--- config.mk ---
export PLATFORM = ihp-sg13g2
export DESIGN_NAME = gcd_engine_flat
export DESIGN_NICKNAME = d
export VERILOG_FILES = /design/src/rtl/gcd_pkg.sv /design/src/rtl/gcd_if.sv /design/src/rtl/gcd_datapath.sv /design/src/rtl/gcd_engine.sv /design/src/flat_wrapper.sv
export SDC_FILE = /design/constraint.sdc
export NUM_CORES = 1
export LEC_CHECK = 0
export BUFFER_PORTS_ARGS = -buffer_cell sg13g2_buf_4
export CAP_MARGIN = 20
export CORE_UTILIZATION = 53
export DETAILED_ROUTE_END_ITERATION = 16
export PLACE_DENSITY = 0.84
export RECOVER_POWER = 50
export SETUP_SLACK_MARGIN = 0.2
export SYNTH_ARGS = -nofsm -noshare
export SYNTH_HDL_FRONTEND = slang
export SYNTH_HIERARCHICAL = 1
export SYNTH_SLANG_ARGS = --single-unit
--- constraint.sdc ---
create_clock -name clk -period 1.7 [get_ports clk]
set_input_delay 0.17 -clock clk [delete_from_list [all_inputs] [get_ports clk]]
set_output_delay 0.17 -clock clk [all_outputs]
set_load 0.005 [all_outputs]
--- src/rtl/gcd_pkg.sv ---
// Shared types and defaults for the subtract-based Euclid GCD engine.
package gcd_pkg;

    localparam int DEF_WIDTH  = 8;
    localparam int DEF_ITER_W = 8;

    typedef enum logic [1:0] {
        ST_IDLE = 2'd0,
        ST_CALC = 2'd1,
        ST_DONE = 2'd2
    } state_t;

endpackage

--- src/rtl/gcd_if.sv ---
// Operand and result handshakes between host, GCD engine and result consumer.
interface gcd_if
    import gcd_pkg::*;
#(
    parameter int WIDTH  = DEF_WIDTH,
    parameter int ITER_W = DEF_ITER_W
) ();

    logic              in_valid;
    logic              in_ready;
    logic [WIDTH-1:0]  x_in;
    logic [WIDTH-1:0]  y_in;
    logic              abort;
    logic              out_valid;
    logic              out_ready;
    logic [WIDTH-1:0]  gcd_out;
    logic [ITER_W-1:0] iter_out;
    logic              zero_err;

    modport master (
        output in_valid, x_in, y_in, abort, out_ready,
        input  in_ready, out_valid, gcd_out, iter_out, zero_err
    );

    modport slave (
        input  in_valid, x_in, y_in, abort, out_ready,
        output in_ready, out_valid, gcd_out, iter_out, zero_err
    );

endinterface

--- src/rtl/gcd_datapath.sv ---
// X/Y operand registers with comparator flags and one shared subtractor
// that always computes larger-minus-smaller.
module gcd_datapath #(
    parameter int WIDTH = 8
) (
    input  logic             clk,
    input  logic             reset,
    input  logic             load,
    input  logic             step,
    input  logic [WIDTH-1:0] x_in,
    input  logic [WIDTH-1:0] y_in,
    output logic [WIDTH-1:0] x,
    output logic [WIDTH-1:0] y,
    output logic             eq,
    output logic             lt,
    output logic             x_zero,
    output logic             y_zero
);

    logic [WIDTH-1:0] x_reg;
    logic [WIDTH-1:0] y_reg;
    logic [WIDTH-1:0] diff;

    assign eq     = (x_reg == y_reg);
    assign lt     = (x_reg < y_reg);
    assign x_zero = (x_reg == '0);
    assign y_zero = (y_reg == '0);

    // Operands swapped by lt so the result can never wrap.
    assign diff = lt ? (y_reg - x_reg) : (x_reg - y_reg);

    always_ff @(posedge clk or negedge reset) begin
        if (!reset) begin
            x_reg <= '0;
            y_reg <= '0;
        end else if (load) begin
            x_reg <= x_in;
            y_reg <= y_in;
        end else if (step) begin
            if (lt) begin
                y_reg <= diff;
            end else begin
                x_reg <= diff;
            end
        end
    end

    assign x = x_reg;
    assign y = y_reg;

endmodule

--- src/rtl/gcd_engine.sv ---
// Euclid GCD engine: accepts an operand pair, subtracts until done and
// returns GCD, subtraction count and zero-operand flag with back-pressure.
module gcd_engine
    import gcd_pkg::*;
#(
    parameter int WIDTH  = DEF_WIDTH,
    parameter int ITER_W = DEF_ITER_W
) (
    input logic  clk,
    input logic  reset,
    gcd_if.slave bus
);

    state_t            state_reg;
    logic [ITER_W-1:0] iter_reg;
    logic [WIDTH-1:0]  gcd_reg;
    logic [ITER_W-1:0] iter_out_reg;
    logic              zero_err_reg;
    logic              out_valid_reg;
    logic              in_ready_reg;

    logic [WIDTH-1:0]  x;
    logic [WIDTH-1:0]  y;
    logic              eq;
    logic              lt;
    logic              x_zero;
    logic              y_zero;
    logic              load;
    logic              step;

    assign load = (state_reg == ST_IDLE) && bus.in_valid && in_ready_reg;
    assign step = (state_reg == ST_CALC) && !bus.abort && !x_zero && !y_zero && !eq;

    gcd_datapath #(.WIDTH(WIDTH)) u_datapath (
        .clk    (clk),
        .reset  (reset),
        .load   (load),
        .step   (step),
        .x_in   (bus.x_in),
        .y_in   (bus.y_in),
        .x      (x),
        .y      (y),
        .eq     (eq),
        .lt     (lt),
        .x_zero (x_zero),
        .y_zero (y_zero)
    );

    always_ff @(posedge clk or negedge reset) begin
        if (!reset) begin
            state_reg     <= ST_IDLE;
            iter_reg      <= '0;
            gcd_reg       <= '0;
            iter_out_reg  <= '0;
            zero_err_reg  <= 1'b0;
            out_valid_reg <= 1'b0;
            in_ready_reg  <= 1'b0;
        end else begin
            case (state_reg)
                ST_IDLE: begin
                    if (load) begin
                        iter_reg     <= '0;
                        zero_err_reg <= 1'b0;
                        in_ready_reg <= 1'b0;
                        state_reg    <= ST_CALC;
                    end else begin
                        in_ready_reg <= 1'b1;
                    end
                end
                ST_CALC: begin
                    if (bus.abort) begin
                        in_ready_reg <= 1'b1;
                        state_reg    <= ST_IDLE;
                    end else if (x_zero || y_zero || eq) begin
                        // Covers 0/0 (gcd 0, flagged), one zero operand, and X==Y.
                        if (x_zero && y_zero) begin
                            gcd_reg      <= '0;
                            zero_err_reg <= 1'b1;
                        end else if (x_zero) begin
                            gcd_reg <= y;
                        end else begin
                            gcd_reg <= x;
                        end
                        iter_out_reg  <= iter_reg;
                        out_valid_reg <= 1'b1;
                        state_reg     <= ST_DONE;
                    end else begin
                        iter_reg <= iter_reg + {{(ITER_W-1){1'b0}}, 1'b1};
                    end
                end
                ST_DONE: begin
                    if (bus.out_ready) begin
                        out_valid_reg <= 1'b0;
                        in_ready_reg  <= 1'b1;
                        state_reg     <= ST_IDLE;
                    end
                end
                default: begin
                    out_valid_reg <= 1'b0;
                    in_ready_reg  <= 1'b0;
                    state_reg     <= ST_IDLE;
                end
            endcase
        end
    end

    assign bus.in_ready  = in_ready_reg;
    assign bus.out_valid = out_valid_reg;
    assign bus.gcd_out   = gcd_reg;
    assign bus.iter_out  = iter_out_reg;
    assign bus.zero_err  = zero_err_reg;

endmodule

--- src/flat_wrapper.sv ---
// flat-port wrapper written by rule: the top's interface ports become plain ports
module gcd_engine_flat import gcd_pkg::*;
#(
    parameter int WIDTH  = DEF_WIDTH,
    parameter int ITER_W = DEF_ITER_W
)
  (clk, reset, bus_in_valid, bus_x_in, bus_y_in, bus_abort, bus_out_ready, bus_in_ready, bus_out_valid, bus_gcd_out, bus_iter_out, bus_zero_err);
  gcd_if #(.WIDTH(WIDTH), .ITER_W(ITER_W)) bus_i ();
  input logic clk;
  input logic reset;
  input wire logic [$bits(bus_i.in_valid)-1:0] bus_in_valid;
  input wire logic [$bits(bus_i.x_in)-1:0] bus_x_in;
  input wire logic [$bits(bus_i.y_in)-1:0] bus_y_in;
  input wire logic [$bits(bus_i.abort)-1:0] bus_abort;
  input wire logic [$bits(bus_i.out_ready)-1:0] bus_out_ready;
  output wire logic [$bits(bus_i.in_ready)-1:0] bus_in_ready;
  output wire logic [$bits(bus_i.out_valid)-1:0] bus_out_valid;
  output wire logic [$bits(bus_i.gcd_out)-1:0] bus_gcd_out;
  output wire logic [$bits(bus_i.iter_out)-1:0] bus_iter_out;
  output wire logic [$bits(bus_i.zero_err)-1:0] bus_zero_err;
  assign bus_i.in_valid = bus_in_valid;
  assign bus_i.x_in = bus_x_in;
  assign bus_i.y_in = bus_y_in;
  assign bus_i.abort = bus_abort;
  assign bus_i.out_ready = bus_out_ready;
  assign bus_in_ready = bus_i.in_ready;
  assign bus_out_valid = bus_i.out_valid;
  assign bus_gcd_out = bus_i.gcd_out;
  assign bus_iter_out = bus_i.iter_out;
  assign bus_zero_err = bus_i.zero_err;
  gcd_engine #(.WIDTH(WIDTH), .ITER_W(ITER_W)) u_core (.clk(clk), .reset(reset), .bus(bus_i));
endmodule
==> impl_metrics.tcl, run 1 <==
set metrics [dict create \
    syn_area_mm2 0.005369 \
    maxCapViolCount 0 \
    hold_buffers 0 \
    power_switching_mw 1.913 \
    clk_pin_slew_ps 50 \
    cts-buffers-inserted 9 \
    tightestPinTransition_ps 250.9 \
    fin_crit_sh_pct 88.04 \
    startpoint_type "flip-flop" \
    setup_ws_ps 203.4 \
    p_total_mw 5.386 \
    power.leakage_nw 249.2 \
    rows 26 \
    cts_root_buf "buf_4" \
    initial_core_util_pct 54.45 \
    yosysWarnings 5 \
    grt_pass1_vias 2703 \
    drc 0 \
    clk_path_buf_depth 2 \
    cp_max_fo 6 \
    drive_gt1_share_pct 23.54 \
    drv_fanout 0 \
    arrival_ps 1610 \
    drt-vias-per-instance 6.473 \
    finalSetupViolCount 0 \
    drt_wl_total_mm 11.09 \
    die_x_um 135.6 \
    hp-class "in2reg" \
    max_freq_ghz 0.6682 \
    post_drt_wl_per_cell_um 24.86 \
    first_iter_violations 254 \
    p_clk_share_pct 8.9 \
    antenna_found_initial 0 \
    synth_fp_nets 355 \
    clkSinkCount 45 \
    cts_tree "built" \
    cts-htree-levels 3 \
    avgSynthCellArea_um2 16.07 \
    nNetsFinal 462 \
    dp_hpwl_mm 8.042 \
    ant_nets 0 \
    slew_headroom_pct 89.99 \
    n_fill_cell 471 \
    pwr-share-comb_pct 50.4 \
    p_seq_share_pct 40.7 \
    dieArea_mm2 0.01840 \
    irDropWorstVdd_mv 11.29 \
    p_sw_share_pct 35.52 \
    die_h_um 135.6 \
    grt_pass1_wl_mm 16.39 \
    endpoint_kind "flip-flop" \
    p_int_mw 3.473 \
    yosysUniqueCellTypes 39 \
    grt_overflow 0 \
    critical_path_class "reg2reg" \
    gp_congestion 0.5116 \
    final_cells 446 \
    yosysSeqAreaShare_pct 41.06 \
    coreArea_mm2 0.009859 \
    grt_max_degree 9 \
    synth_ff_type "dfrbpq_1" \
    hold_violations 0 \
    diodes 0 \
    clock_skew_ps 11.63 \
    ios 40 \
    period_minus_slack_ps 1497 \
    synth-seq-cells 45 \
    area_delta_synth_final_pct 22.88 \
    grt_usage_pct 7.831 \
    first_pass_iters 5 \
    well_tap_count 0 \
    clock_latency_ps 240 \
    power-per-cell-area_mw_per_mm2 816.4 \
    cp.required_ps 1810 \
    syn_inst 334 \
    preCtsSetupSlack_ps -22.17 \
    rsz0062_at_grt "true" \
    slew_viol_final 0 \
    dp.cells 394 \
    port-buffer-count 39 \
    num_vias 2887 \
    outcome "finished, final reports clean" \
]
==> power by group through the flow <==
stage	logic, mW	registers, mW	clock network, mW
after floorplan	1.81	2.11	0
after global placement	2.20	2.19	0
after detailed placement	2.25	2.20	0
after CTS	2.33	2.19	0.493
after global routing	2.96	2.23	0.541
final	2.71	2.19	0.480
==> per-stage QoR <==
| stage | utilization (%) | TNS (ps) | cell area, um2 | hold WS (ps) |
|---|---|---|---|---|
| 2_1_floorplan | - | 0 | 5382 | 267.0 |
| 3_3_place_gp | 60.43 | 0 | 5958 | 286.5 |
| 3_5_place_dp | 60.43 | -50.07 | 5958 | 304.1 |
| 4_1_cts | 63.43 | 0 | 6254 | 76.92 |
| 5_1_grt | 66.91 | 0 | 6597 | 59.05 |
| 6_report | 66.91 | 0 | 6597 | 89.49 |
==> cell type report <==
cell class / instances / area, um2 / area share, %
clock inverter: 3 / 16.33 / 0.2475
timing repair buffer: 112 / 1183 / 17.93
inverter: 22 / 128.8 / 1.953
sequential: 45 / 2230 / 33.80
clock buffer: 13 / 159.7 / 2.420
multi-input combinational: 251 / 2879 / 43.65
==> critical path, stage by stage, from the launching register on <==
cell      delay [ps]
dfrbpq_2         220
nor2b_2          100
nor4_2           140
nand4_1          180
buf_1            120
a21oi_2           80
nand2b_2         120
buf_1             80
nand3_1          120
xor2_1           130
o21ai_1           80
==> per-layer routing <==
metal   track usage (%)  wire [um]  vias to the layer above
Metal1                -          -                     1425
Metal2            20.17       5863                     1306
Metal3            11.63       4441                      154
Metal4           0.5881        770                        2
Metal5                0         12                        -
==> logic make-up after synthesis <==
| family | synth area share (%) |
|---|---|
| muxes | 7.773 |
| AOI/OAI and AO/OA | 13.95 |
| DFF | 41.06 |
| buffers and inverters | 7.064 |
| xor gates and xnor gates | 5.678 |
| and+or+nand+nor | 24.47 |
==> synth_stat cells (all sizes together), types with 5 or more instances <==
cell / number / share of area (%)
a22oi: 10 / 2.0
a21o: 12 / 2.8
inv: 22 / 2.4
nand2: 22 / 3.0
buf: 15 / 4.4
a21oi: 17 / 3.2
o21ai: 27 / 4.6
xnor2: 17 / 4.6
nand3: 15 / 2.5
nand2b: 13 / 2.4
nand4: 8 / 1.6
nor3: 13 / 2.6
a221oi: 5 / 1.4
dfrbpq: 45 / 41
nor2b: 21 / 3.8
nor4: 8 / 2.0
nor2: 19 / 2.7
or3: 5 / 1.2
mux2: 23 / 7.8
==> layout by cell type (no fill, tap or decap), types with 16 or more instances in the layout <==
| cell | instances |
|---|---|
| nand2_1 | 21 |
| nor2_1 | 16 |
| mux2_1 | 23 |
| xnor2_1 | 17 |
| o21ai_1 | 27 |
| dfrbpq_1 | 31 |
| inv_1 | 22 |
| buf_4 | 39 |
| buf_1 | 61 |
==> what timing repair did <==
item                       4_1_cts  5_1_grt
gates cloned                     0        0
setup endpoints to repair       36       38
setup buffers                    8       28
resized for setup               15       33
pin swaps                        4       19
==> final timing paths <==
path	from	to	slack [ps]	depth (start not counted)
max	u_core/u_datapath/x[5]	u_core/u_datapath/x[0]	200	10
min	bus_x_in[1]	u_core/u_datapath/x[1]	90	3
max reg2reg	u_core/u_datapath/x[5]	u_core/u_datapath/x[0]	200	10
min reg2reg	u_core/bus.zero_err	u_core/bus.zero_err	310	2
max in group asynchronous	reset	u_core/iter_reg[4]	940	3
min in group asynchronous	reset	u_core/u_datapath/y[0]	220	1
Power figures use the tool's default switching activity.
==> inputs of run 2 (changes only) <==
- CORE_UTILIZATION: 53 -> 54
- PLACE_DENSITY: 0.84 -> 0.85
- SYNTH_HIERARCHICAL: 1 -> default
==> impl_metrics.tcl, run 2 <==
set metrics [dict create \
    drt_wl_total_mm 13.71 \
    fin_setup_tns_ps -72.35 \
    nNetsFinal 538 \
    grt_usage_pct 9.873 \
    period_minus_slack_ps 1753 \
    slew_headroom_pct 90.00 \
    dp_hpwl_mm 9.415 \
    irDropWorstVdd_mv 11.12 \
    outcome "complete, but fails checks" \
    yosysSeqAreaShare_pct 39.10 \
    critical_path_class "reg2reg" \
    r2r_start "u_core.u_datapath.y[0]" \
    hp-class "in2reg" \
    r2r-end "u_core.u_datapath.x[6]" \
    area_delta_synth_final_pct 28.51 \
    clock_latency_ps 240 \
    synth_common_cells "dfrbpq_1, a21oi_1, o21ai_1, nand2_1, nor2_1" \
    first_pass_iters 4 \
    seqCellArea_mm2 0.002232 \
    drive_gt1_share_pct 22.99 \
    coreArea_mm2 0.01000 \
    grt_overflow 0 \
    wl_metal3_mm 5.377 \
    avgSynthCellArea_um2 15.20 \
    synth_fp_nets 392 \
    synth-seq-cells 45 \
    rsz0062_at_grt "true" \
    rows 26 \
    n_fill_cell 457 \
    mostFrequentLayoutCell "buf_1" \
    fin_crit_sh_pct 103.1 \
    syn_area_mm2 0.005639 \
    cts-buffers-inserted 9 \
    synthTopCellsByArea "dfrbpq_1, a21oi_1, mux2_1" \
    clk_pin_slew_ps 60 \
    num_vias 3451 \
    drt-vias-per-instance 6.611 \
    yosys.area.top_type_share_pct 39.10 \
    holdCritStartpoint "bus_y_in[4]" \
    drv_fanout 0 \
    arrival_ps 1870 \
    syn_inst 371 \
    finalSetupViolCount 2 \
    hold_buffers 0 \
    diodes 0 \
    antenna_found_initial 0 \
    maxCapViolCount 0 \
    initial_core_util_pct 56.39 \
    die_x_um 137.2 \
    clk_path_buf_depth 2 \
    yosysMostFrequentCell "dfrbpq_1" \
    cts-htree-levels 3 \
    violations "negative setup slack" \
    ios 40 \
    cts_tree "built" \
    die_h_um 137.2 \
    clkSinkCount 45 \
    power.leakage_nw 223.8 \
    startpoint_type "flip-flop" \
    critical-path-max-stage-delay_ps 240 \
    cp_max_fo 7 \
    drc 0 \
    first_iter_violations 431 \
    cts_root_buf "buf_4" \
    grt_pass1_wl_mm 21.67 \
    clock_skew_ps 15.61 \
    port-buffer-count 39 \
    dieArea_mm2 0.01882 \
    slew_viol_final 0 \
    post_drt_wl_per_cell_um 26.27 \
    wl_metal2_mm 6.991 \
    yosysWarnings 1 \
    yosys.area.top_type "dfrbpq_1" \
    dr_wl_metal4_mm 1.304 \
    well_tap_count 0 \
    hold_path_end "u_core.u_datapath.y[4]" \
    reg2reg_depth 12 \
    synth_ff_type "dfrbpq_1" \
    max_freq_ghz 0.5704 \
    multi_input_area_mm2 0.003068 \
    endpoint_kind "flip-flop" \
    slowest_stage "dfrbpq_2" \
    ant_nets 0 \
    crit_chain "nand2b_2, buf_2, a22oi_1, a21o_1, a221oi_1, buf_2, a221oi_1, and3_1, buf_1, o21ai_1, a21oi_1, or4_1" \
    gp_congestion 0.4883 \
    tightestPinTransition_ps 250.8 \
    min_path_cells 3 \
    setup_ws_ps -53.27 \
    power-per-cell-area_mw_per_mm2 917.2 \
    cp.required_ps 1820 \
    p_total_mw 6.646 \
    grt_pass1_vias 3264 \
    yosysUniqueCellTypes 35 \
    grt_max_degree 9 \
    layout_common_cells "buf_1, buf_4, a21oi_1, o21ai_1, dfrbpq_1" \
    hold_violations 0 \
    ff2ff_setup_slack_ps -50 \
]
[run 2: changes by cell type in the layout (fill, tap and decap cells not counted), sizes merged, moves of 7 or more]
cell / change
nand2: +8
buf: +53
xnor2: -8
a21oi: +26
nor3: -7
nor2b: -14
nor2: +7
[run 2: worst max path at each step]
| stage | from | end | slack, ps | depth (start not counted) |
|---|---|---|---|---|
| 5_1_grt | u_core.u_datapath.y[0] | u_core.u_datapath.x[6] | -160 | 12 |
| 4_1_cts | u_core.u_datapath.y[0] | u_core.u_datapath.x[6] | 70 | 10 |
| 2_1_floorplan | u_core.u_datapath.x[0] | u_core.u_datapath.x[6] | 130 | 10 |
| 3_5_place_dp | u_core.u_datapath.y[1] | u_core.u_datapath.x[2] | -90 | 10 |
| 6_report | u_core.u_datapath.y[0] | u_core.u_datapath.x[6] | -50 | 12 |
| 3_3_place_gp | u_core.u_datapath.y[1] | u_core.u_datapath.x[3] | -50 | 10 |
[run 2: layout make-up]
| cell class | count | area share [%] |
|---|---|---|
| Multi-Input combinational cell | 280 | 42.34 |
| Sequential cell | 45 | 30.80 |
| Timing Repair Buffer | 161 | 22.88 |
| Clock buffer | 13 | 2.203 |
| Inverter | 20 | 1.552 |
| Clock inverter | 3 | 0.2253 |
[run 2: routing by layer]
layer / vias to the layer above / GRT usage [%] / part of all wire (%)
Metal3: 200 / 13.80 / 39
Metal4: 4 / 0.3428 / 9.5
Metal5: - / 0 / 0.29
Metal2: 1596 / 27.13 / 51
Metal1: 1651 / - / -
[run 2: cell families after synthesis]
group	synth area share, %
simple gates	22.07
compound gates	18.65
buf+inv	8.495
flops	39.10
mux	6.790
xor+xnor	4.891
[run 2: repair_timing]
item / 4_1_cts / 5_1_grt
setup endpoints to repair: 31 / 40
setup buffers: 35 / 14
hold endpoints to repair: 0 / 0
cloned: 0 / 0
gates resized for setup: 44 / 22
pin swaps: 24 / 22
[run 2: report_power, final]
part	internal (mW)	total, mW	switching [mW]
Sequential	1.90	2.18	0.281
Clock	0.227	0.491	0.264
Combinational	1.89	3.97	2.08
Total	4.02	6.65	2.63
[run 2: metrics by stage]
step	instances	setup slack, ps	cell area, um2	utilization (%)	hold slack [ps]
after floorplan	371	130.2	5675	-	267.0
after global placement	457	-52.18	6394	63.93	279.5
after detailed placement	457	-86.04	6394	63.93	284.0
after CTS	508	70.89	7007	70.07	136.8
after global routing	522	-164.8	7247	72.46	127.1
final	522	-53.27	7247	72.46	138.0
[run 2: worst max-delay path, delay by kind of cell, from the launching register on]
family,cells,cell delay (ps)
AOI/OAI and AO/OA,6,650
buffers and inverters,3,300
DFF,1,240
and+or+nand+nor,3,450
